**config.mk**
```make
export PLATFORM = asap7
export DESIGN_NAME = vde_streamer
export DESIGN_NICKNAME = d
export VERILOG_FILES = /design/src/rtl/vde_streamer.sv
export SDC_FILE = /design/constraint.sdc
export NUM_CORES = 1
export LEC_CHECK = 0
export BUFFER_PORTS_ARGS = -buffer_cell BUFx2_ASAP7_75t_R
export CAP_MARGIN = 30
export CORE_MARGIN = 1.5
export CORE_UTILIZATION = 50
export CORNER = TC
export DETAILED_ROUTE_END_ITERATION = 8
export PLACE_DENSITY = 0.83
export SLEW_MARGIN = 5
export SYNTH_ARGS = -nofsm -noshare
export SYNTH_HDL_FRONTEND = slang
export SYNTH_SLANG_ARGS = --single-unit
```
**constraint.sdc**
```tcl
# times in ps, capacitances in fF
create_clock -name clk_i -period 410 [get_ports clk_i]
set_input_delay 123 -clock clk_i [delete_from_list [all_inputs] [get_ports clk_i]]
set_output_delay 123 -clock clk_i [all_outputs]
set_load 5 [all_outputs]
```
**src/rtl/vde_streamer.sv**
```systemverilog
// vde_streamer
// Video data engine on the shared memory bus. The CPU pushes RGB888 pixels
// into a FIFO or arms solid-colour fills, and the engine streams them to the
// display back-end over a valid/ready handshake. It also reports the display
// frame index and a sticky frame-change flag for render pacing.
//
// Ports:
//   clk_i, rstn_i        system clock, asynchronous active-low reset
//   enable_i, wstrb_i    bus strobe (region already decoded), byte write strobes
//   addr_i               current address, addr_i[4:2] selects the write target
//   addr_prev_i          previous-cycle address, addr_prev_i[4:2] selects rvalue_o
//   wvalue_i, rvalue_o   write data, combinational read data
//   pixel_valid_o/ready  output pixel handshake, pixel_data_o is RGB888
//   frame_idx_i          display frame index, synchronous to clk_i
module vde_streamer #(
  parameter int FIFO_DEPTH = 16
) (
  input  logic        clk_i,
  input  logic        rstn_i,
  input  logic        enable_i,
  input  logic [3:0]  wstrb_i,
  input  logic [31:0] addr_i,
  input  logic [31:0] addr_prev_i,
  input  logic [31:0] wvalue_i,
  output logic [31:0] rvalue_o,
  input  logic        pixel_ready_i,
  output logic        pixel_valid_o,
  output logic [23:0] pixel_data_o,
  input  logic        frame_idx_i
);

  localparam int AW = (FIFO_DEPTH > 1) ? $clog2(FIFO_DEPTH) : 1;
  localparam int CW = AW + 1;

  typedef enum logic [1:0] {S_IDLE, S_FIFO, S_FILL} state_t;

  state_t        state, state_next;
  logic [23:0]   mem [FIFO_DEPTH];
  logic [AW-1:0] wr_ptr, rd_ptr;
  logic [CW-1:0] fifo_count;
  logic [23:0]   fill_color;
  logic [19:0]   fill_remain;
  logic          ovf, frame_chg, frame_prev;

  logic          wr_en, push_req, push, pop, fill_load, load_en;
  logic          fifo_full, fifo_empty, fill_busy, fill_last;
  logic          src_valid;
  logic [23:0]   src_data;
  logic [2:0]    wsel;
  logic [4:0]    count_field;
  logic [31:0]   status_word;
  logic          unused_bits;

  assign wr_en      = enable_i && (wstrb_i != 4'd0);
  assign wsel       = addr_i[4:2];
  assign push_req   = wr_en && (wsel == 3'd0);
  assign fifo_full  = (fifo_count == CW'(FIFO_DEPTH));
  assign fifo_empty = (fifo_count == '0);
  // A full FIFO drops the push even if a pop frees a slot this same cycle.
  assign push       = push_req && !fifo_full;
  // Remaining count doubles as the armed/active flag: nonzero means busy.
  assign fill_busy  = (fill_remain != 20'd0);
  assign fill_last  = fill_load && (fill_remain == 20'd1);
  assign load_en    = !pixel_valid_o || pixel_ready_i;

  assign unused_bits = ^{addr_i[31:5], addr_i[1:0], addr_prev_i[31:5],
                         addr_prev_i[1:0], wvalue_i[31:24], wstrb_i[3]};

  // FIFO storage has no reset; only pointers and count define its contents.
  always_ff @(posedge clk_i) begin
    if (push) mem[wr_ptr] <= wvalue_i[23:0];
  end

  // FIFO pointers and occupancy.
  always_ff @(posedge clk_i or negedge rstn_i) begin
    if (!rstn_i) begin
      wr_ptr     <= '0;
      rd_ptr     <= '0;
      fifo_count <= '0;
    end else begin
      if (push) wr_ptr <= wr_ptr + 1'b1;
      if (pop)  rd_ptr <= rd_ptr + 1'b1;
      fifo_count <= fifo_count + CW'(push) - CW'(pop);
    end
  end

  // Fill colour (per-byte writes) and fill pixel countdown.
  always_ff @(posedge clk_i or negedge rstn_i) begin
    if (!rstn_i) begin
      fill_color  <= '0;
      fill_remain <= '0;
    end else begin
      if (wr_en && wsel == 3'd1) begin
        for (int b = 0; b < 3; b++) begin
          if (wstrb_i[b]) fill_color[8*b +: 8] <= wvalue_i[8*b +: 8];
        end
      end
      if (fill_load) begin
        fill_remain <= fill_remain - 20'd1;
      end else if (wr_en && wsel == 3'd2 && !fill_busy) begin
        fill_remain <= wvalue_i[19:0];
      end
    end
  end

  // Sticky flags: a set in the same cycle as a W1C clear wins.
  always_ff @(posedge clk_i or negedge rstn_i) begin
    if (!rstn_i) begin
      ovf        <= 1'b0;
      frame_chg  <= 1'b0;
      frame_prev <= 1'b0;
    end else begin
      frame_prev <= frame_idx_i;
      if (push_req && fifo_full)
        ovf <= 1'b1;
      else if (wr_en && wsel == 3'd3 && wstrb_i[0] && wvalue_i[3])
        ovf <= 1'b0;
      if (frame_idx_i != frame_prev)
        frame_chg <= 1'b1;
      else if (wr_en && wsel == 3'd3 && wstrb_i[1] && wvalue_i[10])
        frame_chg <= 1'b0;
    end
  end

  // Source FSM: state register.
  always_ff @(posedge clk_i or negedge rstn_i) begin
    if (!rstn_i) state <= S_IDLE;
    else         state <= state_next;
  end

  // Source FSM: next state. IDLE checks the FIFO first so it always drains
  // before an armed fill starts.
  always_comb begin
    state_next = state;
    case (state)
      S_IDLE: begin
        if (!fifo_empty)    state_next = S_FIFO;
        else if (fill_busy) state_next = fill_last ? S_IDLE : S_FILL;
      end
      S_FIFO: begin
        if (fifo_empty) state_next = S_IDLE;
      end
      S_FILL: begin
        if (!fill_busy || fill_last) state_next = S_IDLE;
      end
      default: state_next = S_IDLE;
    endcase
  end

  // Source FSM: outputs. IDLE already offers data so a push reaches the
  // output register without an extra state-change cycle.
  always_comb begin
    src_valid = 1'b0;
    src_data  = mem[rd_ptr];
    pop       = 1'b0;
    fill_load = 1'b0;
    case (state)
      S_IDLE: begin
        if (!fifo_empty) begin
          src_valid = 1'b1;
          pop       = load_en;
        end else if (fill_busy) begin
          src_valid = 1'b1;
          src_data  = fill_color;
          fill_load = load_en;
        end
      end
      S_FIFO: begin
        if (!fifo_empty) begin
          src_valid = 1'b1;
          pop       = load_en;
        end
      end
      S_FILL: begin
        if (fill_busy) begin
          src_valid = 1'b1;
          src_data  = fill_color;
          fill_load = load_en;
        end
      end
      default: ;
    endcase
  end

  // Output register; data is held whenever the sink stalls a valid pixel.
  always_ff @(posedge clk_i or negedge rstn_i) begin
    if (!rstn_i) begin
      pixel_valid_o <= 1'b0;
      pixel_data_o  <= '0;
    end else if (load_en) begin
      pixel_valid_o <= src_valid;
      if (src_valid) pixel_data_o <= src_data;
    end
  end

  assign count_field = 5'(fifo_count);
  assign status_word = {21'd0, frame_chg, frame_idx_i, count_field,
                        ovf, fill_busy, fifo_full, fifo_empty};

  // Read mux keyed by the previous-cycle address, showing live contents.
  always_comb begin
    rvalue_o = 32'd0;
    case (addr_prev_i[4:2])
      3'd1:    rvalue_o = {8'd0, fill_color};
      3'd3:    rvalue_o = status_word;
      3'd4:    rvalue_o = {12'd0, fill_remain};
      default: rvalue_o = 32'd0;
    endcase
  end

endmodule
```
## After elaboration in Yosys (flattened, before gate mapping)

Memories as Yosys holds them, arrays and structs flattened.
Index checks and enable logic that the tools add are counted.
W data, S select, Z words.

- Register bits after elaboration: 87
- Bits in writable memories: 384
- Output and inout port bits: 57
- Word-level logic and storage cells: 92
- Memories kept: 1

Memories:

| memory | words | width | read ports | clocked after memory_dff | write ports | line | RTL |
|---|---|---|---|---|---|---|---|
| mem | 16 | 24 | 1 | 0 | 1 | 38 | `logic [23:0] mem [FIFO_DEPTH];` |

- $add $sub $neg: 5
- Eq/ne operators: 14
- Muxes and demuxes: 27
- Reductions and logical operators: 32

Operator list:

| cell | count |
|---|---|
| $pmux W24 S3 | 1 |
| $mux W24 | 2 |
| $pmux W24 S2 | 1 |
| $mux W20 | 2 |
| $eq A20 B1 Y1 const B | 1 |
| $reduce_bool A20 Y1 | 1 |
| $sub A20 B1 Y20 const B | 1 |
| $logic_and A1 B1 Y1 | 13 |
| $mux W1 | 13 |
| $mux W2 | 5 |
| $eq A3 B2 Y1 const B | 3 |
| $add A4 B1 Y4 const B | 2 |
| $reduce_and A2 Y1 | 4 |
| $eq A3 B1 Y1 const B | 2 |
| $pmux W2 S3 | 1 |
| $reduce_bool A2 Y1 | 3 |
| $add A5 B1 Y5 | 1 |
| $eq A5 B5 Y1 const B | 1 |
| $logic_not A5 Y1 | 1 |
| $sub A5 B1 Y5 | 1 |
| $ne A2 B2 Y1 const B | 2 |
| $reduce_bool A4 Y1 | 1 |
| $eq A3 B3 Y1 const B | 1 |
| $logic_not A1 Y1 | 3 |
| other kinds (11) | 12 |

## Logic depth before layout (Yosys ltp)

Gate-level depths: netlist of the first run.

- Depth in word-level cells: 10
- Depth in mapped cells: 12
- Gate-level depth less buffers: 11

## Worst setup path before layout of the first run

Ideal clock, no wire load.

- Path type: register to register
- Start point: register fifo_count[1] (netlist: count_field[1])
- End point: register fifo_count[4] (netlist: count_field[4])
- Setup time: 18.9 ps
- Arrival: 394.9 ps
- Data required time: 391.1 ps
- Setup slack: -3.7 ps
- Stages on the path, launching flop included: 12
- Period minus slack after synthesis: 413.7 ps
- Cell sequence: DFFASRHQNx1 > AND5x1 > NOR2x1 > OA21x2 > BUFx2 > BUFx2 > AND2x2 > FAx1 > INVx1 > OR4x1 > AND2x2 > XNOR2x2

- Cells in the longest elaborated chain, start to end: 5
- Elaborated cells between the ends (all ways): 8
- Those cells by class: add/sub: 2; eq/ne: 1; mux: 2; reduce/logical: 3

Ends and longest elaborated chain:

| what | line | RTL |
|---|---|---|
| start, declared | 40 | `logic [CW-1:0] fifo_count;` |
| start signal, assigned | 83 | `fifo_count <= fifo_count + CW'(push) - CW'(pop);` |
| $eq A5 B5 Y1 | 57 | `assign fifo_full = (fifo_count == CW'(FIFO_DEPTH));` |
| $logic_not A1 Y1 | 60 | `assign push = push_req && !fifo_full;` |
| $logic_and A1 B1 Y1 | 60 |  |
| $add A5 B1 Y5 | 83 |  |
| $sub A5 B1 Y5 (*) | 83 |  |

Mark *: on every way between the ends. The rest lies on a longest branch, timed or not.
A chain may end at the register's enable or synchronous reset.

## Worst setup path in the final report of the first run

- Start point: register fill_remain[10]
- End point: output port rvalue_o[2]

- Cells in the longest elaborated chain, start to end: 2

Ends and longest elaborated chain:

| what | line | RTL |
|---|---|---|
| start, declared | 42 | `logic [19:0] fill_remain;` |
| start signal, assigned | 99 | `fill_remain <= fill_remain - 20'd1;` |
| start signal, assigned | 101 | `fill_remain <= wvalue_i[19:0];` |
| $reduce_bool A20 Y1 | 62 | `assign fill_busy = (fill_remain != 20'd0);` |
| $pmux W24 S3 | 203 | `case (addr_prev_i[4:2])` |
| end, declared | 25 | `output logic [31:0] rvalue_o,` |

No other way between the ends.

==> results of run 1 <==
## per-layer routing
layer  global-route usage, %  vias up
M4                      1.71      104
M7                         0        -
M2                      24.2    12089
M5                      1.25        2
M6                         0        0
M3                      22.0     1624
M1                         -     8143
## sequential cells by signal, indices dropped and copies added (netlist names), 2 cells and up
signal	flops
count_field	5
state	2
pixel_data_o	24
wr_ptr	4
mem	384
rd_ptr	4
fill_remain	20
fill_color	24
## final cells by class
type                            count  share of cell area (%)
Tap cell                          233                    1.97
Clock inverter                      7                   0.258
Clock buffer                       35                    2.77
Sequential cell                   471                    42.1
Timing Repair Buffer              212                    5.85
Inverter                           82                    1.05
Multi-Input combinational cell   1584                    44.8
Tie cell                           95                    1.21
## timing repair
item,4_1_cts,5_1_grt
endpoints found under the hold margin,0,0
setup buffers,18,1
pin swaps,7,5
gates resized for setup,9,5
setup endpoints to repair,6,8
## power groups by stage
stage,combinational (mW),clock (mW),sequential [mW]
2_1_floorplan,0.843,0,2.13
4_1_cts,0.968,0.972,2.12
3_3_place_gp,0.922,0,2.15
3_5_place_dp,0.938,0,2.16
5_1_grt,1.02,1.01,2.13
6_report,0.980,0.971,2.12
## path summary, 6_finish.rpt
kind / start / to / slack, ps / depth (start not counted)
max in group asynchronous: rstn_i / wr_ptr[0] / 257 / 2
min reg2reg: frame_chg / frame_chg / 61 / 1
max reg2reg: count_field[1] / count_field[4] / 13 / 13
min in group asynchronous: rstn_i / fill_color[10] / 40 / 1
min: frame_idx_i / frame_prev / 31 / 1
max: fill_remain[10] / rvalue_o[2] / -47 / 6
## through the flow
| stage | worst slack [ps] | setup TNS, ps | hold WS, ps | power, mW |
|---|---|---|---|---|
| after CTS | -45.2 | -86.2 | 25.8 | 4.06 |
| after global placement | -7.92 | -334 | 57.8 | 3.08 |
| after global routing | -54.1 | -145 | 25.6 | 4.16 |
| final | -46.6 | -88.2 | 30.7 | 4.07 |
| after floorplan | 0.741 | 0 | 54.1 | 2.97 |
| after detailed placement | -7.97 | -367 | 60.2 | 3.10 |
## worst max-delay path: cells and delay by family (launching register included)
kind,cells,cell delay (ps)
simple gates,3,112
flops,1,61
buf+inv,1,26
compound gates,2,33
## cells in the mapped netlist (23+ instances only)
| cell type | n |
|---|---|
| AO222x2_ASAP7_75t_R | 24 |
| AO21x1_ASAP7_75t_R | 434 |
| DFFHQNx1_ASAP7_75t_R | 384 |
| BUFx3_ASAP7_75t_R | 38 |
| INVx1_ASAP7_75t_R | 82 |
| NAND2x1_ASAP7_75t_R | 177 |
| OA21x2_ASAP7_75t_R | 178 |
| DFFASRHQNx1_ASAP7_75t_R | 87 |
| AO22x1_ASAP7_75t_R | 38 |
| OR2x2_ASAP7_75t_R | 51 |
| OAI21x1_ASAP7_75t_R | 35 |
| OR3x1_ASAP7_75t_R | 23 |
| AO221x1_ASAP7_75t_R | 31 |
| OA211x2_ASAP7_75t_R | 54 |
| NOR2x1_ASAP7_75t_R | 251 |
| BUFx2_ASAP7_75t_R | 173 |
| AND2x2_ASAP7_75t_R | 172 |
## cells by family after synthesis
| logic type | count (synthesis) | share of synthesized area, % |
|---|---|---|
| xor gates and xnor gates | 13 | 0.650 |
| adders and majority gates | 1 | 0.0636 |
| buffers and inverters | 313 | 6.94 |
| DFF | 471 | 45.2 |
| and+or+nand+nor | 742 | 20.8 |
| AOI/OAI and AO/OA | 828 | 26.4 |
| other | 2 | 0.0273 |
==> results by group, run 1 <==
Logic synthesis
  • Fraction of post-synthesis cell area in the top cell type by area: about a third
  • Synth area leaders: DFFHQNx1_ASAP7_75t_R 35%, AO21x1_ASAP7_75t_R 12%, DFFASRHQNx1_ASAP7_75t_R 10%
  • Most used flip-flop cell after synthesis: DFFHQNx1_ASAP7_75t_R
  • Synth warnings: 1
  • Count of distinct cell types in the synthesized netlist: 36
  • Cell Area, Synth: around 320 µm²
  • Number of flip-flops and latches in the synthesized netlist: approximately 470
  • Fraction of the yosys area taken by sequential cells: between 40 and 50%
  • Cells after Synth: 2,370
  • Syn_area_per_cell: between 0.1 and 0.15 µm²
  • Largest area contributor in the synthesized netlist: DFFHQNx1_ASAP7_75t_R
  • FFs w/ async S/R, synth: 18.5%

Worst hold path
  • Kind of path behind the tightest hold check: input port to flip-flop

Die
  • Die Area: approximately 800 µm²
  • Initial core utilization: between 50% and 60%
  • DIE WIDTH: about 28 µm
  • Number of placed I/O pins: 162
  • Vertical extent of the die: 28.3 µm
  • Number of cell rows: 93
  • Core area: around 630 µm²

Finish
  • Ant. Diodes: 0
  • Register Area: approximately 140 µm²
  • Area of the multi-input gates: between 150 and 200 µm²
  • Post-layout utilization of the core: a little over half
  • Fin cells: 2,719
  • Final-layout fill cell count: between 2,000 and 3,000
  • Fraction of final layout cells sized beyond drive strength 1: 30.5%
  • Most common cell after layout, fill and taps aside: AO21x1_ASAP7_75t_R
  • Layout overhead on the synthesized area: 7.26%
  • Most used cells in the layout excluding fill and tap cells: 434 x AO21x1_ASAP7_75t_R, 384 x DFFHQNx1_ASAP7_75t_R, 250 x NOR2x1_ASAP7_75t_R
  • Finished Cell Area: between 300 and 400 µm²
  • Nets: ~2,600

Clock tree
  • Clock input transition at the sequential cells of the worst setup and hold paths: around 22 ps
  • Root cell of the clock tree: BUFx8_ASAP7_75t_R
  • Bufs on Longest Clock Path: 3
  • TritonCTS Sinks: ~470
  • Cts-stage hold buffer count: 0
  • Depth of the CTS H-tree: 1
  • Total CTS buffers: 24
  • Clock tree from TritonCTS: built
  • Clk Latency, worst-skew pair: around 100 ps

Placement
  • Count of input and output buffers: 87
  • Post-detailed-placement half-perimeter wirelength: 4540 µm
  • Cell count after placement: 2,658
  • RePlAce Congestion: between 0.6 and 0.7
  • Post-place instance area: 332 µm²

Critical path
  • Startpoint class of the critical path: flip-flop
  • Crit path cell chain: AND4x2, AND4x2, AND3x1, AO21x1, OAI22x1, BUFx3
  • Most frequent cell on the critical path: AND4x2_ASAP7_75t_R
  • Endpoint required time on the critical path: 287 ps
  • Worst Path Max Fanout: 4
  • Critical Path Sink Type: output port
  • Critical path's largest stage delay: slightly above 60 ps
  • Critical-path top delay cell: DFFASRHQNx1_ASAP7_75t_R
  • Crit path DAT: approximately 330 ps
  • Critical path type: flip-flop to output port

Global route
  • Number of global-route vias before repair: ~20,000
  • Remaining global-route overflow: 0
  • Global-route wire length before repair: between 10,000 and 15,000 µm
  • All-Layer GR Usage: between 10 and 15%
  • Pin count of the biggest net entering global routing: 100

Outcome
  • Violated checks: negative setup slack
  • Result of the run: finished, violations left

Detailed routing
  • Amount of wire on M3 after detailed routing: about 3500 µm
  • Per-cell routed wire length: roughly 2.6 µm
  • Average vias per placed instance: 8.08
  • Number of routed nets with antenna violations: 0
  • Wire length reported by the detailed router: between 6000 and 7000 µm
  • Total via count after detailed routing: 21,962
  • Routed M2 length: roughly 2400 µm
  • Top routing layer in use: M6
  • Wire length on M4: about 930 µm
  • DRC viols: 0
  • Violation count after the first detailed-route iteration: between 400 and 500
  • DRT Pass-1 Iters: 4

Power and ir drop
  • IR Drop Worst-Case VDD: between 4 and 5 mV
  • Switching share of power: 27.1%
  • Power spent charging and discharging nets: 1.10 mW
  • Reported leakage power: around 330 nW
  • Relative contribution of the clock network to total power: 23.9%
  • Relative contribution of combinational cells to total power: between 20% and 30%
  • Power per standard cell area: between 10,000 and 15,000 nW/µm²
  • Sequential share of power: a little over half
  • Design internal power: 2.96 mW

STA
  • Setup WS post-layout: -46.6 ps
  • Count of final hold-check violations: 0
  • Headroom to the max-slew limit: a little over half
  • Slew at the pin closest to its max-slew limit: 149 ps
  • Final critical-path share of the clock period: 111%
  • Achievable frequency: between 2000 and 2500 MHz
  • Final Critical Period: 457 ps
  • Finish-stage setup viols: 5
  • Clock skew after layout: around 12 ps
  • Total count of max-transition violations in the final report: 0
  • Unrepaired setup endpoints after global routing: yes

Run
  • Reported max-cap violation count: 0
No activity file was read; power rests on OpenSTA's default activity.
==> inputs of run 2 (changes only) <==
--- a/config.mk
+++ b/config.mk
@@ -7,7 +7,6 @@
 export LEC_CHECK = 0
 export BUFFER_PORTS_ARGS = -buffer_cell BUFx2_ASAP7_75t_R
 export CAP_MARGIN = 30
-export CORE_MARGIN = 1.5
 export CORE_UTILIZATION = 50
 export CORNER = TC
 export DETAILED_ROUTE_END_ITERATION = 8
==> run 2 against run 1 <==
Against the previous run: the flow still finishes with violations (negative setup slack); sequential power about the same; cell count down 0.40%; critical path depth unchanged; clock-buffer cell count up 1; largest cell class unchanged; design area down 0.45%; via count down 1.0%; power down 1.3%; global-route usage up 0.60 points.
==> results by group, run 2 (synthesis gave the netlist of run 1 again) <==
Clock tree
  • Clock input transition at the sequential cells of the worst setup and hold paths: 19 ps (-3 ps)
  • Root cell of the clock tree: BUFx8_ASAP7_75t_R
  • Clk Latency, worst-skew pair: 96 ps (-4 ps)
  • Total CTS buffers: 23 (-4.2%)
  • TritonCTS Sinks: 471 (unchanged)
  • Bufs on Longest Clock Path: 3 (unchanged)
  • Depth of the CTS H-tree: 1 (unchanged)
  • Clock tree from TritonCTS: built

Critical path
  • Critical R2R Launch: count_field[2]
  • Top Family by Delay on Critical Path: simple AND/OR/NAND/NOR gates
  • Crit path DAT: 328 ps (-6 ps)
  • Crit path cell chain: AND4x2, AND4x2, AND3x1, AO21x1, OAI22x1, BUFx3
  • Buffer and inverter count on the worst path: 1 (unchanged)
  • Most frequent cell on the critical path: AND4x2_ASAP7_75t_R
  • Critical Path Sink Type: output port
  • Start point of the critical path: fill_remain[12]
  • Critical-path top delay cell: DFFASRHQNx1_ASAP7_75t_R
  • Worst Path Max Fanout: 4 (unchanged)
  • Endpoint required time on the critical path: 287 ps (about the same)
  • Register-to-register setup slack: 10 ps (-3 ps)
  • Critical path's largest stage delay: 63 ps (+2 ps)
  • Startpoint class of the critical path: flip-flop
  • Critical path type: flip-flop to output port

Detailed routing
  • Routed M2 length: 2310 µm (-3.1%)
  • Amount of wire on M3 after detailed routing: 3420 µm (-3.5%)
  • Wire length on M4: 925 µm (-0.86%)
  • DRT Pass-1 Iters: 4 (unchanged)
  • Per-cell routed wire length: 2.50 µm (-2.5%)
  • DRC viols: 0 (unchanged)
  • Wire length reported by the detailed router: 6780 µm (-2.9%)
  • Violation count after the first detailed-route iteration: 619 (+32%)
  • Number of routed nets with antenna violations: 0 (unchanged)
  • Average vias per placed instance: 8.03 (-0.65%)
  • Total via count after detailed routing: 21,732 (-1.0%)

Finish
  • Most flops, register: mem
  • Most used cells in the layout excluding fill and tap cells: 434 x AO21x1_ASAP7_75t_R, 384 x DFFHQNx1_ASAP7_75t_R, 251 x NOR2x1_ASAP7_75t_R
  • Top Registers: mem (384), fill_color (24), pixel_data_o (24)
  • Final-layout fill cell count: 2,810 (-1.2%)
  • Most common cell after layout, fill and taps aside: AO21x1_ASAP7_75t_R
  • Fin cells: 2,708 (-0.40%)
  • Nets: 2,567 (-0.35%)
  • Fraction of final layout cells sized beyond drive strength 1: 30.2% (-0.27 points)
  • Post-layout utilization of the core: 54.0% (-0.24 points)
  • Max reg flops: 384 (unchanged)
  • Layout overhead on the synthesized area: 6.78%
  • Ant. Diodes: 0 (unchanged)

STA
  • Setup WS post-layout: -40.7 ps (+5.81 ps)
  • Total count of max-transition violations in the final report: 0 (unchanged)
  • Finish-stage setup viols: 5 (unchanged)
  • Final Critical Period: 451 ps (-5.81 ps)
  • Post-route worst hold slack: 32.7 ps (+2.03 ps)
  • Count of final hold-check violations: 0 (unchanged)
  • Headroom to the max-slew limit: 52.0% (-1.4 points)
  • Achievable frequency: 2220 MHz (+1.3%)
  • Slew at the pin closest to its max-slew limit: 153 ps (+4.62 ps)
  • Final critical-path share of the clock period: 110% (-1.4 points)
  • Sum of negative setup slack: -56.3 ps (+31.9 ps)
  • Unrepaired setup endpoints after global routing: yes
  • Clock skew after layout: 11.0 ps (-1.08 ps)

Die
  • Vertical extent of the die: 27.3 µm (-3.5%)
  • Number of placed I/O pins: 162 (unchanged)
  • Die Area: 747 µm² (-6.9%)
  • Initial core utilization: 50.6% (unchanged)
  • DIE WIDTH: 27.3 µm (-3.5%)
  • Core area: 635 µm² (unchanged)
  • Number of cell rows: 93 (unchanged)

Global route
  • All-Layer GR Usage: 10.8% (+0.60 points)
  • Pin count of the biggest net entering global routing: 81 (-19%)
  • Routing usage on M3: 23.3% (+1.3 points)
  • Remaining global-route overflow: 0 (unchanged)
  • Number of global-route vias before repair: 19,822 (-0.60%)
  • M4 track demand over resource: 1.93% (+0.22 points)
  • Global-route wire length before repair: 10,400 µm (-2.3%)
  • M2 global-route usage: 25.4% (+1.2 points)
  • Busiest layer in global routing: M2

Run
  • Reported max-cap violation count: 0 (unchanged)

Worst hold path
  • Hold path startpoint: frame_idx_i
  • Kind of path behind the tightest hold check: input port to flip-flop

Outcome
  • Violated checks: negative setup slack
  • Result of the run: finished, violations left

Placement
  • Count of input and output buffers: 87 (unchanged)
  • Post-detailed-placement half-perimeter wirelength: 4350 µm (-4.2%)
  • RePlAce Congestion: 0.584 (-4.1%)
  • Cell count after placement: 2,647 (-0.41%)

Power and ir drop
  • IR Drop Worst-Case VDD: 4.23 mV (-4.6%)
  • Reported leakage power: 328 nW (-0.74%)
  • Power per standard cell area: 11,700 nW/µm² (-0.89%)
[run 2: final timing paths]
| kind | cells after the start | endpoint |
|---|---|---|
| worst max register to register | 13 | count_field[4] |
| worst min register to register | 1 | frame_chg |
| worst min-delay path | 1 | frame_prev |
| min in group asynchronous | 1 | fill_color[11] |
| max in group asynchronous | 2 | pixel_data_o[20] |
| worst max-delay path | 6 | rvalue_o[2] |
[run 2: stage by stage]
step / power, mW / setup WS (ps) / area (µm²)
final: 4.01 / -40.7 / 343
after global routing: 4.11 / -49.3 / 343
after CTS: 3.99 / -40.7 / 342
after floorplan: 2.97 / 0.741 / 325
after detailed placement: 3.10 / -5.14 / 331
after global placement: 3.08 / -6.00 / 331
[run 2: routing by layer]
layer	up-vias	part of all wire [%]
M6	0	0
M7	-	0
M4	125	14
M5	0	1.8
M2	11863	34
M1	8123	-
M3	1621	50
[run 2: final cells by class]
type / instances / area [µm²] / share of cell area (%)
multi-input combinational: 1584 / 154 / 45.0
sequential: 471 / 145 / 42.3
timing repair buffer: 204 / 19.6 / 5.72
clock buffer: 36 / 9.05 / 2.64
tap: 233 / 6.79 / 1.98
tie: 95 / 4.16 / 1.21
inverter: 82 / 3.63 / 1.06
clock inverter: 3 / 0.248 / 0.0723
[run 2: timing repair]
action | 4_1_cts | 5_1_grt
setup buffers | 17 | 5
endpoints found under the setup margin | 5 | 7
hold buffers | 0 | 0
gates cloned | 0 | 0
pin swaps | 8 | 4
gates resized for setup | 13 | 6
[run 2: where the power goes]
group,total (mW),internal (mW),switching (mW)
Combinational,0.986,0.583,0.403
Sequential,2.12,1.88,0.232
Clock,0.910,0.463,0.448
Total,4.01,2.93,1.08
==> inputs of run 3 (changes only) <==
--- a/config.mk
+++ b/config.mk
@@ -7,10 +7,12 @@
 export LEC_CHECK = 0
 export BUFFER_PORTS_ARGS = -buffer_cell BUFx2_ASAP7_75t_R
 export CAP_MARGIN = 30
-export CORE_UTILIZATION = 50
+export CELL_PAD_IN_SITES_DETAIL_PLACEMENT = 0
+export CELL_PAD_IN_SITES_GLOBAL_PLACEMENT = 1
+export CORE_UTILIZATION = 44
 export CORNER = TC
 export DETAILED_ROUTE_END_ITERATION = 8
-export PLACE_DENSITY = 0.83
+export PLACE_DENSITY = 0.89
 export SLEW_MARGIN = 5
 export SYNTH_ARGS = -nofsm -noshare
 export SYNTH_HDL_FRONTEND = slang
==> constraint.sdc (replaced) <==
# times in ps, capacitances in fF
create_clock -name clk_i -period 410 [get_ports clk_i]
set_input_delay 123 -clock clk_i [delete_from_list [all_inputs] [get_ports clk_i]]
set_output_delay 123 -clock clk_i [all_outputs]
set_load 2 [all_outputs]
==> run 3 against run 2 <==
Against the previous run: the run still ends with negative setup slack unresolved; sequential share of layout area decreased by 0.22 points; global-route usage down 0.78 points; critical path depth unchanged; sequential power barely moved; largest power group unchanged; highest routed layer unchanged.
==> results by group, run 3 (synthesis gave the netlist of run 1 again) <==
Outcome
  • Result of the run: finished, violations left
  • Violated checks: negative setup slack

Critical path
  • Critical-path top delay cell: DFFASRHQNx1_ASAP7_75t_R
  • Startpoint class of the critical path: flip-flop
  • End of the worst register-to-register path: count_field[4]
  • Crit path cell chain: AND4x2, AND4x2, AND3x1, AO21x1, OAI22x1, BUFx3
  • Worst reg-to-reg path cell count: 13 (unchanged)
  • Endpoint required time on the critical path: 287 ps (about the same)
  • Critical R2R Launch: count_field[0]
  • Crit path DAT: 327 ps (about the same)
  • Critical path type: flip-flop to output port
  • Register-to-register setup slack: 14 ps (+4 ps)
  • Most frequent cell on the critical path: AND4x2_ASAP7_75t_R
  • Critical path's largest stage delay: 62 ps (about the same)
  • Critical Path Sink Type: output port
  • Worst Path Max Fanout: 5 (+1)

Finish
  • Final-layout fill cell count: 3,335 (+19%)
  • Max reg flops: 384 (unchanged)
  • Nets: 2,578 (+0.43%)
  • Most flops, register: mem
  • Most used cells in the layout excluding fill and tap cells: 434 x AO21x1_ASAP7_75t_R, 384 x DFFHQNx1_ASAP7_75t_R, 250 x NOR2x1_ASAP7_75t_R
  • Ant. Diodes: 0 (unchanged)
  • Most common cell after layout, fill and taps aside: AO21x1_ASAP7_75t_R
  • Fraction of final layout cells sized beyond drive strength 1: 30.6% (+0.38 points)
  • Top Registers: mem (384), fill_color (24), pixel_data_o (24)
  • Layout overhead on the synthesized area: 7.34%

Die
  • Vertical extent of the die: 29.0 µm (+6.1%)
  • Core area: 720 µm² (+14%)
  • Number of cell rows: 99 (+6.5%)
  • Die Area: 842 µm² (+13%)
  • Number of placed I/O pins: 162 (unchanged)
  • DIE WIDTH: 29.0 µm (+6.1%)
  • Initial core utilization: 44.6% (-6.0 points)

STA
  • Sum of negative setup slack: -54.2 ps (+2.11 ps)
  • Achievable frequency: 2220 MHz (+0.13%)
  • Slew at the pin closest to its max-slew limit: 150 ps (-3.57 ps)
  • Final critical-path share of the clock period: 110% (-0.15 points)
  • Finish-stage setup viols: 3 (-2)
  • Unrepaired setup endpoints after global routing: yes
  • Setup WS post-layout: -40.1 ps (+0.600 ps)
  • Headroom to the max-slew limit: 53.2% (+1.1 points)
  • Clock skew after layout: 12.0 ps (+0.943 ps)
  • Count of final hold-check violations: 0 (unchanged)
  • Total count of max-transition violations in the final report: 0 (unchanged)
  • Final Critical Period: 450 ps (-0.600 ps)

Global route
  • All-Layer GR Usage: 9.98% (-0.78 points)
  • Pin count of the biggest net entering global routing: 49 (-40%)
  • Remaining global-route overflow: 0 (unchanged)
  • Global-route wire length before repair: 10,800 µm (+3.9%)
  • Number of global-route vias before repair: 19,928 (+0.53%)

Detailed routing
  • Per-cell routed wire length: 2.59 µm (+3.4%)
  • Number of routed nets with antenna violations: 0 (unchanged)
  • DRT Pass-1 Iters: 5 (+1)
  • Wire length reported by the detailed router: 7090 µm (+4.5%)
  • Total via count after detailed routing: 21,805 (+0.34%)
  • DRC viols: 0 (unchanged)
  • Violation count after the first detailed-route iteration: 530 (-14%)
  • Average vias per placed instance: 7.96 (-0.76%)

Worst hold path
  • Hold path startpoint: frame_idx_i
  • Kind of path behind the tightest hold check: input port to flip-flop
  • Worst Hold Path Cells: 1 (unchanged)
  • Hold endpoint: frame_prev

Power and ir drop
  • Final Power: 4.01 mW (about the same)
  • Relative contribution of combinational cells to total power: 23.9% (-0.7 points)
  • Reported leakage power: 331 nW (+0.75%)
  • IR Drop Worst-Case VDD: 7.69 mV (+82%)
  • Switching share of power: 27.0% (about the same)
  • Design internal power: 2.93 mW (about the same)
  • Sequential share of power: 52.7% (about the same)
  • Power per standard cell area: 11,600 nW/µm² (-0.50%)
  • Power spent charging and discharging nets: 1.08 mW (about the same)
  • Relative contribution of the clock network to total power: 23.4% (+0.7 points)

Clock tree
  • Root cell of the clock tree: BUFx8_ASAP7_75t_R
  • Clk Latency, worst-skew pair: 99 ps (+3 ps)
  • TritonCTS Sinks: 471 (unchanged)
  • Bufs on Longest Clock Path: 3 (unchanged)
  • Total CTS buffers: 25 (+8.7%)
  • Clock tree from TritonCTS: built
  • Depth of the CTS H-tree: 1 (unchanged)
  • Clock input transition at the sequential cells of the worst setup and hold paths: 18 ps (about the same)

Run
  • Reported max-cap violation count: 0 (unchanged)

Placement
  • Count of input and output buffers: 87 (unchanged)
  • Post-detailed-placement half-perimeter wirelength: 4570 µm (+4.9%)
  • RePlAce Congestion: 0.570 (-2.4%)
==> run 3: area by class of cell <==
cell class / instances / area (µm²) / area share, %
multi-input cells: 1584 / 154 / 44.8
clock buffers: 33 / 8.79 / 2.55
inverters: 82 / 3.63 / 1.05
well taps: 248 / 7.23 / 2.10
tie cells: 95 / 4.16 / 1.21
repair buffers: 213 / 20.5 / 5.95
clock inverters: 12 / 1.06 / 0.309
flip-flops and latches: 471 / 145 / 42.1
==> run 3: per-stage QoR <==
step / util (%) / cell area, µm² / instances / setup WS [ps] / hold WS, ps
detailed placement: 46.1 / 332 / 2670 / -5.14 / 57.6
global placement: 46.1 / 332 / 2670 / -8.90 / 58.0
CTS: 47.8 / 344 / 2732 / -42.4 / 26.1
floorplan: - / 325 / 2463 / 0.741 / 54.1
global route: 47.8 / 345 / 2738 / -51.0 / 24.1
finish: 47.8 / 345 / 2738 / -40.1 / 31.9
==> run 3: repair_timing <==
| action | 4_1_cts | 5_1_grt |
|---|---|---|
| resized for setup | 17 | 2 |
| setup buffers | 17 | 6 |
| pin swaps | 4 | 5 |
| hold buffers | 0 | 0 |
| endpoints found under the setup margin | 3 | 8 |
==> run 3: how the worst max path moves through the flow <==
stage | startpoint | endpoint | slack, ps | cells after the start
detailed placement | wstrb_i[1] | count_field[4] | -5 | 10
global placement | wstrb_i[1] | count_field[4] | -9 | 11
CTS | fill_remain[5] | rvalue_o[2] | -42 | 6
floorplan | count_field[1] | count_field[4] | 0.7 | 11
finish | fill_remain[7] | rvalue_o[2] | -40 | 6
global route | fill_remain[4] | rvalue_o[2] | -51 | 6
==> run 3: worst max-delay path, delay by kind of cell (launching register included) <==
| kind | cells | cell delay (ps) |
|---|---|---|
| AOI/OAI and AO/OA | 2 | 32 |
| buffers and inverters | 1 | 23 |
| DFF | 1 | 62 |
| and+or+nand+nor | 3 | 113 |
==> run 3: power by group through the flow <==
| stage | sequential [mW] | combinational (mW) | clock [mW] |
|---|---|---|---|
| final | 2.11 | 0.959 | 0.939 |
| after global routing | 2.13 | 1.00 | 0.984 |
| after CTS | 2.12 | 0.947 | 0.946 |
| after detailed placement | 2.16 | 0.911 | 0 |
| after global placement | 2.16 | 0.897 | 0 |
| after floorplan | 2.13 | 0.817 | 0 |
==> run 3: layer usage <==
metal  GRT usage [%]  routed length [µm]  vias up
M4              1.78                 809      118
M7                 0                   0        -
M2              23.8                2580    12123
M3              21.5                3580     1415
M1                 -                   -     8149
M5              1.24                 116        0
M6                 0                   0        0
